This run uses the ASAP7 PDK with modified .lib files. The gates' delay, capacitance and power values were changed, so the results differ from those of the original ASAP7. The other PDK files (.lef, .gds, wire RC) are unchanged.

File: src/rtl/seg_scan_ctrl.sv
// Scan controller for a multiplexed common-anode 7-segment display.
// Double-buffered BCD digits, ghost-blanked slots, and leading-zero suppression.
module seg_scan_ctrl #(
    parameter int NUM_DIGITS = 8,
    parameter int SCAN_DIV   = 100000,
    parameter int GHOST_CYC  = 16
) (
    input  logic                    clk,
    input  logic                    rst,
    input  logic                    en,
    input  logic                    load,
    input  logic [4*NUM_DIGITS-1:0] load_data,
    input  logic                    blank_lead,
    output logic [NUM_DIGITS-1:0]   an,
    output logic [3:0]              digit_code,
    output logic                    frame_done
);

    localparam int CNT_W = (SCAN_DIV > 1) ? $clog2(SCAN_DIV) : 1;
    localparam int IDX_W = $clog2(NUM_DIGITS);
    localparam logic [CNT_W-1:0] CNT_LAST  = CNT_W'(SCAN_DIV - 1);
    localparam logic [CNT_W-1:0] CNT_GHOST = CNT_W'(GHOST_CYC);
    localparam logic [IDX_W-1:0] IDX_LAST  = IDX_W'(NUM_DIGITS - 1);

    logic [4*NUM_DIGITS-1:0] pending;
    logic [4*NUM_DIGITS-1:0] shadow;
    logic [CNT_W-1:0]        cnt;
    logic [IDX_W-1:0]        idx;
    logic [3:0]              nibs [NUM_DIGITS];
    logic [NUM_DIGITS-1:0]   blank;
    logic [NUM_DIGITS-1:0]   an_next;
    logic                    zero_run;
    logic                    boundary;

    for (genvar g = 0; g < NUM_DIGITS; g++) begin : g_nib
        assign nibs[g] = shadow[4*g+3:4*g];
    end

    // Walk from the most significant digit down; zero_run stays set while
    // every digit above and including the current one is zero.
    always_comb begin
        blank    = '0;
        zero_run = 1'b1;
        for (int i = NUM_DIGITS - 1; i >= 0; i--) begin
            zero_run = zero_run && (nibs[i] == 4'd0);
            blank[i] = (nibs[i] > 4'd9) || (blank_lead && (i != 0) && zero_run);
        end
    end

    always_comb begin
        an_next = '1;
        if (en && (cnt >= CNT_GHOST) && !blank[idx]) begin
            an_next[idx] = 1'b0;
        end
    end

    assign boundary = en && (cnt == CNT_LAST) && (idx == IDX_LAST);

    always_ff @(posedge clk) begin
        if (rst) begin
            pending    <= '0;
            shadow     <= '0;
            cnt        <= '0;
            idx        <= '0;
            an         <= '1;
            digit_code <= 4'd0;
            frame_done <= 1'b0;
        end else begin
            if (load) begin
                pending <= load_data;
            end
            // A load landing on the boundary bypasses pending so it is not lost a frame.
            if (boundary) begin
                shadow <= load ? load_data : pending;
            end
            frame_done <= boundary;

            if (!en) begin
                cnt <= '0;
                idx <= '0;
            end else if (cnt == CNT_LAST) begin
                cnt <= '0;
                idx <= (idx == IDX_LAST) ? '0 : idx + 1'b1;
            end else begin
                cnt <= cnt + 1'b1;
            end

            an         <= an_next;
            digit_code <= (nibs[idx] > 4'd9) ? 4'd0 : nibs[idx];
        end
    end

endmodule
File: config.mk
export PLATFORM = asap7
export DESIGN_NAME = seg_scan_ctrl
export DESIGN_NICKNAME = d
export VERILOG_FILES = /design/src/rtl/seg_scan_ctrl.sv
export SDC_FILE = /design/constraint.sdc
export NUM_CORES = 1
export LEC_CHECK = 0
export BUFFER_PORTS_ARGS = -buffer_cell BUFx2_ASAP7_75t_R
export CAP_MARGIN = 20
export CORE_UTILIZATION = 30
export CORNER = TC
export CTS_BUF_LIST = BUFx4_ASAP7_75t_R
export CTS_CLUSTER_DIAMETER = 15
export DETAILED_ROUTE_END_ITERATION = 10
export HOLD_SLACK_MARGIN = 3.0
export PLACE_DENSITY = 0.47
export SETUP_SLACK_MARGIN = 20.0
export SYNTH_ARGS = -nofsm -noshare
export SYNTH_HDL_FRONTEND = slang
export SYNTH_SLANG_ARGS = --single-unit
export TC_NLDM_LIB_FILES = /design/modified/asap7sc7p5t_AO_RVT_TT_nldm_211120.lib /design/modified/asap7sc7p5t_INVBUF_RVT_TT_nldm_220122.lib /design/modified/asap7sc7p5t_OA_RVT_TT_nldm_211120.lib /design/modified/asap7sc7p5t_SIMPLE_RVT_TT_nldm_211120.lib /design/modified/asap7sc7p5t_SEQ_RVT_TT_nldm_220123.lib
export TNS_END_PERCENT = 50
File: constraint.sdc
# times in ps, capacitances in fF
create_clock -name clk -period 240 [get_ports clk]
set_clock_uncertainty 15 [all_clocks]
set_input_delay 48 -clock clk [delete_from_list [all_inputs] [get_ports clk]]
set_output_delay 48 -clock clk [all_outputs]
set_load 10 [all_outputs]
File: asap7_excerpts/config.mk
# From asap7/config.mk (excerpt)
# The design's config.mk overrides what is set with ?=.
export DONT_USE_CELLS          = *x1p*_ASAP7* *xp*_ASAP7*
export DONT_USE_CELLS          += SDF* ICG*
export PLACE_DENSITY ?= 0.60
export MIN_ROUTING_LAYER       ?= M2
export MIN_CLK_ROUTING_LAYER   ?= M4
export MAX_ROUTING_LAYER       ?= M7
File: asap7_excerpts/tech.lef
# From asap7/lef/asap7_tech_1x_201209.lef (excerpt)
LAYER M1
  TYPE ROUTING ;
  DIRECTION VERTICAL ;
  PITCH 0.036 ;
  WIDTH 0.018 ;
END M1
LAYER M2
  TYPE ROUTING ;
  DIRECTION HORIZONTAL ;
  WIDTH 0.018 ;
  PITCH 0.045 0.036 ;
END M2
LAYER M3
  TYPE ROUTING ;
  DIRECTION VERTICAL ;
  PITCH 0.036 ;
  WIDTH 0.018 ;
END M3
LAYER M4
  TYPE ROUTING ;
  DIRECTION HORIZONTAL ;
  PITCH 0.048 ;
  WIDTH 0.024 ;
END M4
LAYER M5
  TYPE ROUTING ;
  DIRECTION VERTICAL ;
  PITCH 0.048 ;
  WIDTH 0.024 ;
END M5
LAYER M6
  TYPE ROUTING ;
  DIRECTION HORIZONTAL ;
  PITCH 0.064 ;
  WIDTH 0.032 ;
END M6
LAYER M7
  TYPE ROUTING ;
  DIRECTION VERTICAL ;
  PITCH 0.064 ;
  WIDTH 0.032 ;
  TYPE ROUTING ;
  DIRECTION VERTICAL ;
END M7
# From asap7/lef/asap7sc7p5t_28_R_1x_220121a.lef (excerpt)
SITE asap7sc7p5t
  CLASS CORE ;
  SIZE 0.054 BY 0.270 ;
END asap7sc7p5t
File: asap7_excerpts/setRC.tcl
# From asap7/setRC.tcl (excerpt)
# kohm/um and fF/um, for estimates until the routed wires are extracted.
set_layer_rc -layer M2 -resistance 4.62311E-02 -capacitance 1.84542E-01
set_layer_rc -layer M3 -resistance 3.63251E-02 -capacitance 1.53955E-01
set_layer_rc -layer M4 -resistance 2.03083E-02 -capacitance 1.89434E-01
set_layer_rc -layer M5 -resistance 1.93005E-02 -capacitance 1.71593E-01
set_layer_rc -layer M6 -resistance 1.18619E-02 -capacitance 1.76146E-01
set_layer_rc -layer M7 -resistance 1.25311E-02 -capacitance 1.47030E-01
set_wire_rc -signal -resistance 3.23151E-02 -capacitance 1.73323E-01
set_wire_rc -clock -resistance 5.13971E-02 -capacitance 1.44549E-01
File: asap7_excerpts/modified/cells.lib
/* modified .lib: these are not the original PDK's values */
/* An excerpt, not the whole library; the values are the modified ones that the flow read. It holds,
   for a selection of cell families, the type with the most instances after synthesis (run 1). It
   also covers part of the worst setup path after layout (run 1). Some of that path's arcs have
   their delay table, with only the index points near the path's slews and loads. Of an arc's
   conditions, only those that set its delay on the path are kept. Further tables are examples, with
   their first few index points only. Units and nominal conditions, the same in each file, are given
   once. Other cells, attributes and tables are omitted. */
/* /design/modified/asap7sc7p5t_AO_RVT_TT_nldm_211120.lib (modified) */
library (asap7sc7p5t_AO_RVT_TT_nldm_211120) {
  delay_model : table_lookup;
  capacitive_load_unit (1,ff);
  leakage_power_unit : "1pW";
  time_unit : "1ps";
  voltage_unit : "1V";
  nom_voltage : 0.7;
  lu_table_template (delay_template_7x7_x1) {
    variable_1 : input_net_transition;
    variable_2 : total_output_net_capacitance;
  }
  cell (AO21x1_ASAP7_75t_R) {
    area : 0.08748;
    leakage_power () {
      value : 184.426;
    }
    pin (Y) {
      direction : output;
      function : "(A1 * A2) + (B)";
      timing () {
        related_pin : "A1";
        timing_sense : positive_unate;
        timing_type : combinational;
        cell_rise (delay_template_7x7_x1) {
          index_1 ("5, 10");
          index_2 ("0.72, 1.44, 2.88");
          values ( \
            "10.4337, 12.4815, 16.2027", \
            "11.127, 13.1738, 16.8916" \
          );
        }
      }
    }
    pin (A1) {
      direction : input;
      capacitance : 0.44482;
    }
    pin (A2) {
      direction : input;
      capacitance : 0.456016;
    }
    pin (B) {
      direction : input;
      capacitance : 0.45659;
    }
  }
}
/* /design/modified/asap7sc7p5t_INVBUF_RVT_TT_nldm_220122.lib (modified) */
library (asap7sc7p5t_INVBUF_RVT_TT_nldm_211120) {
  lu_table_template (delay_template_7x7_x1) {
    variable_1 : input_net_transition;
    variable_2 : total_output_net_capacitance;
  }
  cell (BUFx2_ASAP7_75t_R) {
    area : 0.0729;
    leakage_power () {
      value : 195.089;
    }
    pin (Y) {
      direction : output;
      function : "A";
      timing () {
        related_pin : "A";
        timing_sense : positive_unate;
        timing_type : combinational;
        cell_rise (delay_template_7x7_x1) {
          index_1 ("5, 10");
          index_2 ("1.44, 2.88");
          values ( \
            "8.56955, 10.2474", \
            "9.4691, 11.1116" \
          );
        }
      }
    }
    pin (A) {
      direction : input;
      capacitance : 0.42208;
    }
  }
  cell (INVx1_ASAP7_75t_R) {
    area : 0.04374;
    leakage_power () {
      value : 104.876;
    }
    pin (Y) {
      direction : output;
      function : "!A";
      timing () {
        related_pin : "A";
        timing_sense : negative_unate;
        timing_type : combinational;
        cell_rise (delay_template_7x7_x1) {
          index_1 ("5, 10");
          index_2 ("0.72, 1.44, 2.88");
          values ( \
            "5.38758, 7.67618, 12.1489", \
            "6.7855, 9.0604, 13.5041" \
          );
        }
      }
    }
    pin (A) {
      direction : input;
      capacitance : 0.551736;
    }
  }
}
/* /design/modified/asap7sc7p5t_OA_RVT_TT_nldm_211120.lib (modified) */
library (asap7sc7p5t_OA_RVT_TT_nldm_211120) {
  lu_table_template (delay_template_7x7_x1) {
    variable_1 : input_net_transition;
    variable_2 : total_output_net_capacitance;
  }
  power_lut_template (power_template_7x7_x1) {
    variable_1 : input_transition_time;
    variable_2 : total_output_net_capacitance;
  }
  cell (OA211x2_ASAP7_75t_R) {
    area : 0.11664;
    leakage_power () {
      value : 247.176;
    }
    pin (Y) {
      direction : output;
      function : "(A1 * B * C) + (A2 * B * C)";
      timing () {
        related_pin : "A1";
        timing_sense : positive_unate;
        timing_type : combinational;
        cell_rise (delay_template_7x7_x1) {
          index_1 ("5, 10");
          index_2 ("1.44, 2.88");
          values ( \
            "25.2677, 29.289", \
            "26.6211, 30.6473" \
          );
        }
      }
      internal_power () {
        related_pin : "C";
        when : "(!A1 * A2 * B)";
        rise_power (power_template_7x7_x1) {
          index_1 ("5, 10");
          index_2 ("1.44, 2.88, 5.76");
          values ( \
            "0.175153, 0.180906, 0.188257", \
            "0.173318, 0.179201, 0.187057" \
          );
        }
      }
    }
    pin (A1) {
      direction : input;
      capacitance : 0.507616;
    }
    pin (A2) {
      direction : input;
      capacitance : 0.537584;
    }
    pin (B) {
      direction : input;
      capacitance : 0.409564;
    }
    pin (C) {
      direction : input;
      capacitance : 0.420632;
    }
  }
}
/* /design/modified/asap7sc7p5t_SIMPLE_RVT_TT_nldm_211120.lib (modified) */
library (asap7sc7p5t_SIMPLE_RVT_TT_nldm_211120) {
  lu_table_template (delay_template_7x7_x1) {
    variable_1 : input_net_transition;
    variable_2 : total_output_net_capacitance;
  }
  power_lut_template (power_template_7x7_x1) {
    variable_1 : input_transition_time;
    variable_2 : total_output_net_capacitance;
  }
  cell (AND2x4_ASAP7_75t_R) {
    area : 0.1458;
    pin (Y) {
      direction : output;
      function : "(A * B)";
      timing () {
        related_pin : "B";
        timing_sense : positive_unate;
        timing_type : combinational;
        cell_rise (delay_template_7x7_x1) {
          index_1 ("5, 10, 20");
          index_2 ("2.88, 5.76");
          values ( \
            "15.6875, 18.7053", \
            "16.9503, 19.9576", \
            "19.6368, 22.6365" \
          );
        }
      }
    }
    pin (A) {
      direction : input;
      capacitance : 0.838712;
    }
    pin (B) {
      direction : input;
      capacitance : 0.808862;
    }
  }
  cell (AND3x1_ASAP7_75t_R) {
    area : 0.08748;
    leakage_power () {
      value : 166.254;
    }
    pin (Y) {
      direction : output;
      function : "(A * B * C)";
    }
    pin (A) {
      direction : input;
      capacitance : 0.483599;
    }
    pin (B) {
      direction : input;
      capacitance : 0.453472;
    }
    pin (C) {
      direction : input;
      capacitance : 0.452878;
    }
  }
  cell (NAND2x1_ASAP7_75t_R) {
    area : 0.08748;
    leakage_power () {
      value : 145.977;
    }
    pin (Y) {
      direction : output;
      function : "(!A) + (!B)";
      timing () {
        related_pin : "A";
        timing_sense : negative_unate;
        timing_type : combinational;
        cell_rise (delay_template_7x7_x1) {
          index_1 ("5, 10");
          index_2 ("0.72, 1.44, 2.88");
          values ( \
            "5.60363, 7.2043, 10.3263", \
            "6.52995, 8.18316, 11.2947" \
          );
        }
      }
      internal_power () {
        related_pin : "B";
        rise_power (power_template_7x7_x1) {
          index_1 ("5, 10");
          index_2 ("0.72, 1.44, 2.88");
          values ( \
            "0.157055, 0.163302, 0.168363", \
            "0.150876, 0.155771, 0.161433" \
          );
        }
      }
    }
    pin (A) {
      direction : input;
      capacitance : 1.03969;
    }
    pin (B) {
      direction : input;
      capacitance : 1.03985;
    }
  }
  cell (NOR3x1_ASAP7_75t_R) {
    area : 0.16038;
    leakage_power () {
      value : 153.645;
    }
    pin (Y) {
      direction : output;
      function : "(!A * !B * !C)";
      timing () {
        related_pin : "A";
        timing_sense : negative_unate;
        timing_type : combinational;
        cell_rise (delay_template_7x7_x1) {
          index_1 ("5, 10, 20");
          index_2 ("0.72, 1.44");
          values ( \
            "8.24701, 10.936", \
            "9.45909, 12.2226", \
            "11.6162, 14.7943" \
          );
        }
      }
    }
    pin (A) {
      direction : input;
      capacitance : 1.26321;
    }
    pin (B) {
      direction : input;
      capacitance : 1.22708;
    }
    pin (C) {
      direction : input;
      capacitance : 1.18579;
    }
  }
  cell (OR3x1_ASAP7_75t_R) {
    area : 0.08748;
    leakage_power () {
      value : 103.726;
    }
    pin (Y) {
      direction : output;
      function : "(A) + (B) + (C)";
      timing () {
        related_pin : "A";
        timing_sense : positive_unate;
        timing_type : combinational;
        cell_fall (delay_template_7x7_x1) {
          index_1 ("20, 40");
          index_2 ("0.72, 1.44");
          values ( \
            "25.2075, 28.2565", \
            "29.8589, 32.9768" \
          );
        }
      }
    }
    pin (A) {
      direction : input;
      capacitance : 0.656575;
    }
    pin (B) {
      direction : input;
      capacitance : 0.613899;
    }
    pin (C) {
      direction : input;
      capacitance : 0.614216;
    }
  }
  cell (OR4x1_ASAP7_75t_R) {
    area : 0.10206;
    pin (Y) {
      direction : output;
      function : "(A) + (B) + (C) + (D)";
      timing () {
        related_pin : "A";
        timing_sense : positive_unate;
        timing_type : combinational;
        cell_fall (delay_template_7x7_x1) {
          index_1 ("10, 20, 40");
          index_2 ("1.44, 2.88");
          values ( \
            "31.122, 36.741", \
            "33.1103, 38.707", \
            "37.9584, 43.5114" \
          );
        }
      }
    }
    pin (A) {
      direction : input;
      capacitance : 0.661754;
    }
    pin (B) {
      direction : input;
      capacitance : 0.612559;
    }
    pin (C) {
      direction : input;
      capacitance : 0.608032;
    }
    pin (D) {
      direction : input;
      capacitance : 0.629628;
    }
  }
  cell (OR5x1_ASAP7_75t_R) {
    area : 0.11664;
    pin (Y) {
      direction : output;
      function : "(A) + (B) + (C) + (D) + (E)";
      timing () {
        related_pin : "E";
        timing_sense : positive_unate;
        timing_type : combinational;
        cell_fall (delay_template_7x7_x1) {
          index_1 ("5, 10, 20, 40");
          index_2 ("1.44, 2.88, 5.76");
          values ( \
            "42.4879, 48.6453, 58.7309", \
            "43.3933, 49.5864, 59.6684", \
            "44.9998, 51.1877, 61.2681", \
            "47.7574, 53.9366, 64.0157" \
          );
        }
      }
    }
    pin (A) {
      direction : input;
      capacitance : 0.573494;
    }
    pin (B) {
      direction : input;
      capacitance : 0.52133;
    }
    pin (C) {
      direction : input;
      capacitance : 0.519487;
    }
    pin (D) {
      direction : input;
      capacitance : 0.520186;
    }
    pin (E) {
      direction : input;
      capacitance : 0.561598;
    }
  }
  cell (XOR2x2_ASAP7_75t_R) {
    area : 0.16038;
    leakage_power () {
      value : 387.658;
    }
    pin (Y) {
      direction : output;
      function : "(A * !B) + (!A * B)";
      timing () {
        related_pin : "A";
        timing_sense : negative_unate;
        timing_type : combinational;
        when : "B";
        cell_rise (delay_template_7x7_x1) {
          index_1 ("20, 40");
          index_2 ("1.44, 2.88");
          values ( \
            "34.0898, 37.5529", \
            "38.8567, 42.3544" \
          );
        }
      }
    }
    pin (A) {
      direction : input;
      capacitance : 0.819545;
    }
    pin (B) {
      direction : input;
      capacitance : 0.865108;
    }
  }
}
/* /design/modified/asap7sc7p5t_SEQ_RVT_TT_nldm_220123.lib (modified) */
library (asap7sc7p5t_SEQ_RVT_TT_nldm_220123) {
  lu_table_template (delay_template_7x7) {
    variable_1 : input_net_transition;
    variable_2 : total_output_net_capacitance;
  }
  power_lut_template (passive_power_template_7x1) {
    variable_1 : input_transition_time;
  }
  cell (DFFHQNx1_ASAP7_75t_R) {
    area : 0.2916;
    leakage_power () {
      value : 291.766;
    }
    pin (QN) {
      direction : output;
      function : "IQN";
      timing () {
        related_pin : "CLK";
        timing_sense : non_unate;
        timing_type : rising_edge;
        cell_fall (delay_template_7x7) {
          index_1 ("5, 10, 20, 40");
          index_2 ("0.72, 1.44");
          values ( \
            "38.587, 43.0347", \
            "40.065, 44.5115", \
            "42.8457, 47.2935", \
            "47.6377, 52.0786" \
          );
        }
      }
    }
    pin (CLK) {
      direction : input;
      capacitance : 0.43201;
      internal_power () {
        when : "(!D * !QN)";
        fall_power (passive_power_template_7x1) {
          index_1 ("5, 10, 20");
          values ( \
            "0.499238, 0.496252, 0.49112" \
          );
        }
      }
    }
    pin (D) {
      direction : input;
      capacitance : 0.508528;
    }
    ff (IQN,IQNN) {
      clocked_on : "CLK";
      next_state : "!D";
    }
  }
}
Results with the modified .lib:
== Use of the excerpt's cells after synthesis (run 1) ==
{| class="wikitable"
|+ Instances and area
! library cell !! number !! area of all instances (um2)
|-
| DFFHQNx1 || 97 || 28.285
|-
| BUFx2 || 68 || 4.957
|-
| NAND2x1 || 65 || 5.686
|-
| OA211x2 || 54 || 6.299
|-
| INVx1 || 38 || 1.662
|-
| AO21x1 || 37 || 3.237
|-
| NOR3x1 || 32 || 5.132
|-
| AND3x1 || 19 || 1.662
|-
| OR3x1 || 18 || 1.575
|-
| OR4x1 || 10 || 1.021
|-
| OR5x1 || 5 || 0.583
|-
| XOR2x2 || 4 || 0.642
|-
| AND2x4 || 2 || 0.292
|-
| other types (12) || 46 || 4.811
|-
| all cells || 495 || 65.843
|}

== Worst setup path after layout (run 1), arc by arc ==
Loads are pin plus wire capacitance. Wire resistance can move a delay away from a plain table lookup.

* Path kind: flip-flop to flip-flop
* Clock arrival at the launching flip-flop: 29.8 ps

{| class="wikitable"
|+ Arc by arc
! library cell !! pins !! edges !! wire delay to the input (ps) !! input slew (ps) !! load (fF) !! arc delay (ps)
|-
| DFFHQNx1 || CLK to QN || rise to fall || 0.0 || 12.9 || 1.19 || 43.8
|-
| OR5x1 || E to Y || fall to fall || 0.1 || 19.3 || 2.11 || 47.7
|-
| OR3x1 || A to Y || fall to fall || 0.2 || 22.9 || 1.26 || 28.1
|-
| OR4x1 || A to Y || fall to fall || 0.1 || 13.4 || 2.62 || 36.3
|-
| XOR2x2 || A to Y || fall to rise || 0.2 || 23.6 || 0.98 || 33.8
|-
| AND2x4 || B to Y || rise to rise || 0.1 || 9.7 || 0.58 || 14.5
|}

* Arrival time: 234.6 ps
* Required time: 246.7 ps
* Setup slack: 12.1 ps

Results with the modified .lib:
==> run summary, run 1 <==
status: finished clean
crit path launch: cnt[4]$_SDFF_PP0_
Pint: 0.000542 W
share of layout cells above drive strength 1: 39.5%
Final WS setup: 12.1 ps
Required @ worst endpoint: 247 ps
Critical Path Sink Type: flop
commonest cells in the netlist: 97 x DFFHQNx1, 68 x BUFx2, 65 x NAND2x1
Max Slew Vio Count: 0
DIE WIDTH: 16.8 um
Clk pwr share: 32.4%
gr ovfl total: 0
fin cells: 665
number of nets in the layout: 590
fmax: 4390 MHz
Yosys top cell by area: DFFHQNx1
largest cells by area after synthesis: DFFHQNx1 43%, OA211x2 9.6%, NAND2x1 8.6%, NOR3x1 7.8%, BUFx2 7.5%
Worst-Margin Slew: 115 ps
Sink Count: 97
RR Endpoint: cnt[11]$_SDFF_PP0_
placed insts: 632
synthesis-to-layout area growth: 16.3%
Synthesized Nets: 532
mapped cell area: 65.8 um2
DP Wirelength: 897 um
FF+latch count, synth: 97
asr flop ratio synth: 0%
port bufs: 49
minimum clock period after layout: 228 ps
Lkg Pwr: 112 nW
Setup CP Type: flop to flop
CP arrival: 235 ps
die extent in y: 16.8 um
Comb pwr share: 7.4%
IO Pins: 50
clock buffer depth: 2
area fraction of the dominant cell type after synthesis: 43.0%
design area: 76.6 um2
worst path cell trace: OR5x1 -> OR3x1 -> OR4x1 -> XOR2x2 -> AND2x4
Clock Latency Late Sink: 31 ps
row cnt: 54
relative slew slack: 64.0%
CTS root buffer: BUFx4
TritonCTS Buffers: 9
placed cell areas: 71.9 um2
switching pwr: 0.000179 W
period utilisation layout: 95.0%
CTS Hold Bufs: 0
CP max FO: 3
clk slew on worst S/H paths: 13 ps
cell count after synthesis: 495
largest net degree at the start of global routing: 37
routing usage on M2: 13.4%
starting density of the core: 30.6%
Worst Setup EP: cnt[11]$_SDFF_PP0_
Hold Crit Class: input pin to flop
Placeable Area: 215 um2
Hold Vio Cnt, Final: 0
vias in the first global route: 3904
TritonCTS clock tree: built
global-route wire length before repair: 1930 um
Post-Route WL: 1230 um
Mean Syn Cell Area: 0.133 um2
Final setup viols: 0
Final Wtd Congestion: 0.549
worst reg2reg startpoint: cnt[4]$_SDFF_PP0_
Critical Path Source Type: flop
M3 GRT Util: 8.78%
RSZ-0062 raised after global routing: true
ANT cells: 0
power share of the sequential group: 60.2%
CTS H-tree depth: 3
Reg2Reg Setup Slack: 12 ps
CP peak stage delay: 48 ps
Peak supply drop: 0.00263 V
Placement Setup Slack: 12.5 ps
pwr dens: 9420 nW/um2
Detail Route Antenna Nets: 0
sequential area share after synthesis: 43.0%
FF-to-FF path depth: 5
Die Footprint: 283 um2
most common cell in the netlist: DFFHQNx1
slowest stage cell, crit path: OR5x1
vias after detailed routing: 4329
GRT Util Overall: 5.26%
global route hottest layer: M2
GRT M4 Usage: 2.42%
ys flop type: DFFHQNx1
1st-pass router iterations: 3
Synth cell types: 25
routed len/inst: 1.85 um
Ys Warns: 1
hold slack: 27.4 ps
drc violations: 0
final core occ: 35.6%
DRT iter0 DRCs: 87
max-cap viol count: 0
Sw Share: 24.8%
Via density: 6.51
## registers in the layout, summed over array words and instances, names as in the netlist
signal	flops
an	8
cnt	17
digit_code	4
frame_done	1
idx	3
pending	32
shadow	32
## metrics by stage
step	total power, W	setup TNS [ps]
3_3_place_gp	0.000498	0
3_5_place_dp	0.000499	0
5_1_grt	0.000746	0
6_report	0.000721	0
2_1_floorplan	0.000495	-5.33
4_1_cts	0.000729	0
## routing by layer
| layer | part of all wire (%) | wire, um | vias to the layer above |
|---|---|---|---|
| M4 | 6.6 | 81 | 29 |
| M7 | 0 | 0 | - |
| M5 | 2.9 | 35 | 0 |
| M6 | 0 | 0 | 0 |
| M3 | 44 | 537 | 133 |
| M2 | 47 | 572 | 2376 |
| M1 | - | - | 1791 |
## timing repair
item | CTS | global route
cloned | 0 | 2
setup endpoints to repair | 17 | 40
setup buffers | 2 | 14
gates resized for setup | 4 | 14
pin swaps | 1 | 4
## kinds of logic (layout without fill, tap and decap cells)
family / count (synthesis) / after routing / synth area share, %
compound gates: 100 / 100 / 16.2
xor+xnor: 6 / 6 / 1.46
flops: 97 / 97 / 43.0
buf+inv: 107 / 169 / 10.2
simple gates: 185 / 185 / 29.2
## critical path, delay by kind of cell (launching register included)
family	cells	cell delay, ps
and+or+nand+nor	4	127
xor gates and xnor gates	1	34
DFF	1	44
## area by class of cell
cell class              instances  area, um2
clock buffers                   9      0.919
clock inverters                 6      0.437
fillers                      1026        138
inverters                      38       1.71
multi-input cells             291       32.1
flip-flops and latches         97       28.3
well taps                     108       3.15
repair buffers                116       9.99
## cells in the final DEF, fill, tap and decap left out, drive strengths merged
cell    instances
OR5             5
BUF           125
NOR2            3
NOR3           32
XNOR2           2
INV            44
OR3            18
AND5            4
OR2             5
AND3           19
AND4           14
OA211          54
DFFHQN         97
AOI211          1
OAI21           4
AOI22           1
NAND2          65
AND2           10
XOR2            4
OR4            10
AOI21           1
OA21            2
AO21           37
## worst min-delay path by stage
stage | end | cells after the start | start | slack, ps
3_3_place_gp | cnt[0]$_SDFF_PP0_ | 2 | cnt[0]$_SDFF_PP0_ | 37
3_5_place_dp | cnt[0]$_SDFF_PP0_ | 2 | cnt[0]$_SDFF_PP0_ | 38
6_report | frame_done$_SDFF_PP0_ | 4 | en | 27
4_1_cts | pending[4]$_SDFF_PP0_ | 2 | load_data[4] | 27
5_1_grt | pending[27]$_SDFF_PP0_ | 2 | load_data[27] | 25
2_1_floorplan | cnt[4]$_SDFF_PP0_ | 2 | cnt[4]$_SDFF_PP0_ | 36
## power groups by stage
stage / Clock [W] / Sequential [W] / Combinational, W
CTS: 0.000241 / 0.000434 / 0.0000534
global placement: 0 / 0.000446 / 0.0000527
detailed placement: 0 / 0.000446 / 0.0000531
global route: 0.000255 / 0.000434 / 0.0000569
floorplan: 0 / 0.000446 / 0.0000490
finish: 0.000234 / 0.000434 / 0.0000537
(Power assumes the default switching activity.)
==> inputs of run 2 (changes only) <==
--- a/config.mk
+++ b/config.mk
@@ -14,7 +14,8 @@
 export DETAILED_ROUTE_END_ITERATION = 10
 export HOLD_SLACK_MARGIN = 3.0
 export PLACE_DENSITY = 0.47
-export SETUP_SLACK_MARGIN = 20.0
+export REMOVE_ABC_BUFFERS = 1
+export SLEW_MARGIN = 20
 export SYNTH_ARGS = -nofsm -noshare
 export SYNTH_HDL_FRONTEND = slang
 export SYNTH_SLANG_ARGS = --single-unit
Results with the modified .lib:
==> run 2 against run 1 <==
Total power is 0.27% higher. Via count is 3.9% lower. Combinational power is 2% higher. Cell count is 2.3% lower. Setup slack worse by 4.5 ps. Fmax is 2.0% lower.
==> run summary, run 2 (synthesis results as in run 1) <==
status: finished clean
gr ovfl total: 0 (unchanged)
Power, Total: 0.000723 W (+0.27%)
Required @ worst endpoint: 252 ps (+5 ps)
synthesis-to-layout area growth: 12.1%
fillers: 1023 (-0.29%)
Sink Count: 97 (unchanged)
Sw Share: 24.8% (-0.066 points)
Crit path max-delay family: simple AND/OR/NAND/NOR gates
drc violations: 0 (unchanged)
CTS root buffer: BUFx4
DP Wirelength: 879 um (-2.0%)
placed cell areas: 72.4 um2 (+0.65%)
Setup CP Type: flop to flop
vias after detailed routing: 4162 (-3.9%)
max-cap viol count: 0 (unchanged)
CP arrival: 244 ps (+10 ps)
TritonCTS Buffers: 9 (unchanged)
switching pwr: 0.000179 W (about the same)
M4 wire len: 60 um (-26%)
Max Slew Vio Count: 0 (unchanged)
Pint: 0.000544 W (+0.36%)
Clock Latency Late Sink: 32 ps (about the same)
die extent in y: 16.8 um (unchanged)
CTS Hold Bufs: 0 (unchanged)
Detail Route Antenna Nets: 0 (unchanged)
1st-pass router iterations: 4 (+1)
Die Footprint: 283 um2 (unchanged)
power share of the sequential group: 60.0% (-0.2 points)
clock buffer depth: 2 (unchanged)
Final setup viols: 0 (unchanged)
fin cells: 650 (-2.3%)
TritonCTS clock tree: built
Comb pwr share: 7.6% (+0.2 points)
placed insts: 634 (+0.32%)
relative slew slack: 68.9% (+4.9 points)
Clk pwr share: 32.4% (about the same)
Final Wtd Congestion: 0.549 (about the same)
minimum clock period after layout: 232 ps (+4.53 ps)
CP max FO: 32 (+29)
Hold Crit Class: input pin to flop
vias in the first global route: 3959 (+1.4%)
pwr dens: 9800 nW/um2 (+4.0%)
slowest stage cell, crit path: DFFHQNx1
GRT Util Overall: 5.28% (+0.027 points)
DIE WIDTH: 16.8 um (unchanged)
Placement Setup Slack: 4.06 ps (-8.43 ps)
CTS H-tree depth: 3 (unchanged)
port bufs: 49 (unchanged)
Hold Vio Cnt, Final: 0 (unchanged)
Lkg Pwr: 104 nW (-6.8%)
Critical Path Sink Type: flop
largest net degree at the start of global routing: 40 (+8.1%)
ANT cells: 0 (unchanged)
worst path cell trace: OR5x1 -> BUFx3 -> BUFx3 -> INVx1 -> AND5x1 -> BUFx6f -> NOR3x1 -> AO21x1
Via density: 6.40 (-1.6%)
period utilisation layout: 96.8% (+1.9 points)
number of nets in the layout: 574 (-2.7%)
setup bufs post-CTS: 0 (-2)
DRT iter0 DRCs: 101 (+16%)
wire length on M3: 548 um (+2.0%)
global-route wire length before repair: 1930 um (unchanged)
RSZ-0062 raised after global routing: true
M2 WL: 538 um (-5.9%)
Placeable Area: 215 um2 (unchanged)
routed len/inst: 1.82 um (-1.1%)
design area: 73.8 um2 (-3.6%)
cts repair resizes: 0 (-4)
Critical Path Source Type: flop
starting density of the core: 30.6% (unchanged)
share of layout cells above drive strength 1: 36.0% (-3.5 points)
commonest non-fill, non-tap cell in the layout: DFFHQNx1
WP buf/inv: 4 (+4)
fmax: 4300 MHz (-2.0%)
biggest regs: pending (32), shadow (32), cnt (17)
Final WS setup: 7.58 ps (-4.53 ps)
TNS Setup: 0 ps (unchanged)
Worst-Margin Slew: 99.4 ps (-15.6 ps)
Post-Route WL: 1190 um (-3.3%)
most frequent CP cell: BUFx3
IO Pins: 50 (unchanged)
row cnt: 54 (unchanged)
clk slew on worst S/H paths: 14 ps (about the same)
commonest cells after routing, fill and taps aside: 97 x DFFHQNx1, 65 x NAND2x1, 54 x OA211x2
CP peak stage delay: 44 ps (-4 ps)
Peak supply drop: 0.00233 V (-12%)
run 2: changes by cell type in the layout (fill, tap and decap cells not counted), moves of 2 or more:
cell	before	now
BUFx4	11	9
INVx2	5	7
BUFx3	60	44
BUFx12f	2	0
NOR3x2	8	0
INVx4	2	0
BUFx6f	3	7
NOR3x1	24	32
run 2: worst min-delay path, stage by stage:
cell    delay [ps]
BUFx2            9
INVx1            5
OR3x1           11
NOR2x1           7
run 2: final timing paths:
kind,start,end,slack [ps],depth (start not counted)
min,en,frame_done$_SDFF_PP0_,23,4
max,cnt[4]$_SDFF_PP0_,shadow[1]$_SDFFE_PP0P_,8,8
min reg2reg,cnt[0]$_SDFF_PP0_,cnt[0]$_SDFF_PP0_,38,2
max reg2reg,cnt[4]$_SDFF_PP0_,shadow[1]$_SDFFE_PP0P_,8,8
run 2: final cells by class:
cell class / instances / area (um2) / share of cell area (%)
clock buffers: 9 / 0.919 / 1.24
well taps: 108 / 3.15 / 4.27
flip-flops and latches: 97 / 28.3 / 38.3
repair buffers: 100 / 8.44 / 11.4
multi-input cells: 291 / 30.9 / 41.8
inverters: 38 / 1.69 / 2.29
clock inverters: 7 / 0.467 / 0.632
run 2: power by group through the flow:
stage / Sequential [W] / Clock (W) / Combinational [W]
2_1_floorplan: 0.000446 / 0 / 0.0000310
3_3_place_gp: 0.000446 / 0 / 0.0000555
3_5_place_dp: 0.000445 / 0 / 0.0000559
4_1_cts: 0.000434 / 0.000241 / 0.0000561
5_1_grt: 0.000434 / 0.000255 / 0.0000588
6_report: 0.000434 / 0.000234 / 0.0000550
run 2: metrics by stage:
stage	hold slack [ps]	utilization [%]
after floorplan	30.6	-
after global placement	37.0	33.7
after detailed placement	37.7	33.7
after CTS	21.3	34.3
after global routing	23.6	34.3
final	22.5	34.3
run 2: per-layer routing:
metal	global-route usage, %	vias up	part of all wire [%]
M6	0	0	0
M4	2.04	34	5.1
M2	12.3	2259	45
M3	9.89	104	46
M1	-	1765	-
M7	0	-	0
M5	1.66	0	3.3
==> inputs of run 3 (changes only) <==
--- a/config.mk
+++ b/config.mk
@@ -6,15 +6,16 @@
 export NUM_CORES = 1
 export LEC_CHECK = 0
 export BUFFER_PORTS_ARGS = -buffer_cell BUFx2_ASAP7_75t_R
-export CAP_MARGIN = 20
+export CAP_MARGIN = 40
 export CORE_UTILIZATION = 30
 export CORNER = TC
 export CTS_BUF_LIST = BUFx4_ASAP7_75t_R
 export CTS_CLUSTER_DIAMETER = 15
 export DETAILED_ROUTE_END_ITERATION = 10
 export HOLD_SLACK_MARGIN = 3.0
-export PLACE_DENSITY = 0.47
+export PLACE_DENSITY = 0.5
 export REMOVE_ABC_BUFFERS = 1
+export SKIP_CTS_REPAIR_TIMING = 1
 export SLEW_MARGIN = 20
 export SYNTH_ARGS = -nofsm -noshare
 export SYNTH_HDL_FRONTEND = slang
Results with the modified .lib:
==> run 3 against run 2 <==
Critical endpoint is now cnt[16]$_SDFF_PP0_. Combinational power is 3% lower. Non-clock buffer count shrank 1. Sequential power is essentially flat. Highest routed layer unchanged. Critical path depth shrank 3. Clock-buffer cell count up 2. Sequential share of layout area increased by 0.13 points.
==> run summary, run 3 (synthesis results as in run 1) <==
DIE WIDTH: 16.8 um (unchanged)
Final Wtd Congestion: 0.538 (-2.0%)
hold slack: 23.3 ps (+0.751 ps)
fillers: 1012 (-1.1%)
CP peak stage delay: 48 ps (+4 ps)
Clock Latency Late Sink: 31 ps (about the same)
minimum clock period after layout: 232 ps (-0.187 ps)
WP buf/inv: 0 (-4)
global-route wire length before repair: 1900 um (-1.7%)
slowest stage cell, crit path: OR5x1
Setup CP Type: flop to flop
worst path cell trace: OR5x1 -> OR4x1 -> OR4x1 -> XOR2x2 -> AND2x4
clock buffer depth: 2 (unchanged)
TritonCTS Buffers: 9 (unchanged)
ANT cells: 0 (unchanged)
period utilisation layout: 96.8% (about the same)
CP max FO: 3 (-91%)
starting density of the core: 30.6% (unchanged)
relative slew slack: 68.2% (-0.69 points)
Crit path max-delay family: simple AND/OR/NAND/NOR gates
Required @ worst endpoint: 246 ps (-6 ps)
Detail Route Antenna Nets: 0 (unchanged)
Post-Route WL: 1170 um (-1.1%)
most frequent CP cell: OR4x1
register area: 28.3 um2 (unchanged)
TritonCTS clock tree: built
die extent in y: 16.8 um (unchanged)
Via density: 6.63 (+3.6%)
RSZ-0062 raised after global routing: false
CP arrival: 239 ps (-6 ps)
Peak supply drop: 0.00292 V (+26%)
DP Wirelength: 880 um (about the same)
CTS root buffer: BUFx4
drc violations: 0 (unchanged)
DRT iter0 DRCs: 80 (-21%)
area of the multi-input gates: 30.9 um2 (unchanged)
share of layout cells above drive strength 1: 35.7% (-0.30 points)
Final setup viols: 0 (unchanged)
CTS H-tree depth: 3 (unchanged)
fmax: 4310 MHz (about the same)
commonest non-fill, non-tap cell in the layout: DFFHQNx1
status: finished clean
Sink Count: 97 (unchanged)
Power, Total: 0.000726 W (+0.39%)
Hold Vio Cnt, Final: 0 (unchanged)
Lkg Pwr: 103 nW (-0.62%)
port bufs: 49 (unchanged)
max-cap viol count: 0 (unchanged)
number of nets in the layout: 573 (-0.17%)
pwr dens: 9870 nW/um2 (+0.73%)
Critical Path Sink Type: flop
Placeable Area: 215 um2 (unchanged)
clk slew on worst S/H paths: 13 ps (about the same)
Worst-Margin Slew: 102 ps (+2.21 ps)
vias in the first global route: 3970 (+0.28%)
Max Slew Vio Count: 0 (unchanged)
1st-pass router iterations: 5 (+1)
Hold Crit Class: input pin to flop
GRT Util Overall: 5.18% (-0.11 points)
row cnt: 54 (unchanged)
Die Footprint: 283 um2 (unchanged)
largest net degree at the start of global routing: 40 (unchanged)
biggest regs: pending (32), shadow (32), cnt (17)
synthesis-to-layout area growth: 11.7%
Critical Path Source Type: flop
commonest cells after routing, fill and taps aside: 97 x DFFHQNx1, 65 x NAND2x1, 54 x OA211x2
gr ovfl total: 0 (unchanged)
IO Pins: 50 (unchanged)
vias after detailed routing: 4304 (+3.4%)
routed len/inst: 1.81 um (-0.94%)
-- run 3: cell types whose count changed in the layout (fill, tap and decap cells not counted), sizes merged --
| cell | before | now |
|---|---|---|
| INV | 45 | 43 |
| BUF | 109 | 110 |
-- run 3: path summary, 6_finish.rpt --
path                           from                     to  slack, ps  cells past startpoint
setup reg to reg  cnt[0]$_SDFF_PP0_     cnt[16]$_SDFF_PP0_          8                      5
hold reg to reg   cnt[0]$_SDFF_PP0_      cnt[0]$_SDFF_PP0_         39                      2
hold / removal                   en  frame_done$_SDFF_PP0_         23                      4
setup / recovery  cnt[0]$_SDFF_PP0_     cnt[16]$_SDFF_PP0_          8                      5
-- run 3: area by class of cell --
class	count	area share (%)
Multi-Input combinational cell	291	41.9
Sequential cell	97	38.5
Timing Repair Buffer	99	11.1
Tap cell	108	4.28
Inverter	38	2.28
Clock buffer	11	1.53
Clock inverter	5	0.396
-- run 3: power by group --
group	switching, W	internal [W]	total [W]
Clock	0.000140	0.0000987	0.000238
Combinational	0.0000270	0.0000259	0.0000531
Sequential	0.00000502	0.000429	0.000435
Total	0.000172	0.000554	0.000726
-- run 3: metal layers --
| layer | track usage, % | wire length [um] | vias to the layer above |
|---|---|---|---|
| M7 | 0 | 0 | - |
| M5 | 1.44 | 35 | 0 |
| M4 | 2.16 | 80 | 31 |
| M6 | 0 | 0 | 0 |
| M3 | 9.41 | 531 | 193 |
| M1 | - | - | 1763 |
| M2 | 12.4 | 525 | 2317 |
-- run 3: worst register-to-register path, stage delays in order (launching register included) --
cell	delay, ps
DFFHQNx1	44
OR5x1	48
OR4x1	36
OR4x1	32
XOR2x2	32
AND2x4	15
-- run 3: stage by stage --
stage	setup TNS, ps	utilization [%]	area [um2]	cells	setup WS, ps
2_1_floorplan	-9643	-	60.8	426	-212
3_3_place_gp	0	33.6	72.1	633	6.52
3_5_place_dp	0	33.6	72.1	633	5.26
4_1_cts	0	34.2	73.6	649	3.27
5_1_grt	0	34.2	73.6	649	2.68
6_report	0	34.2	73.6	649	7.77
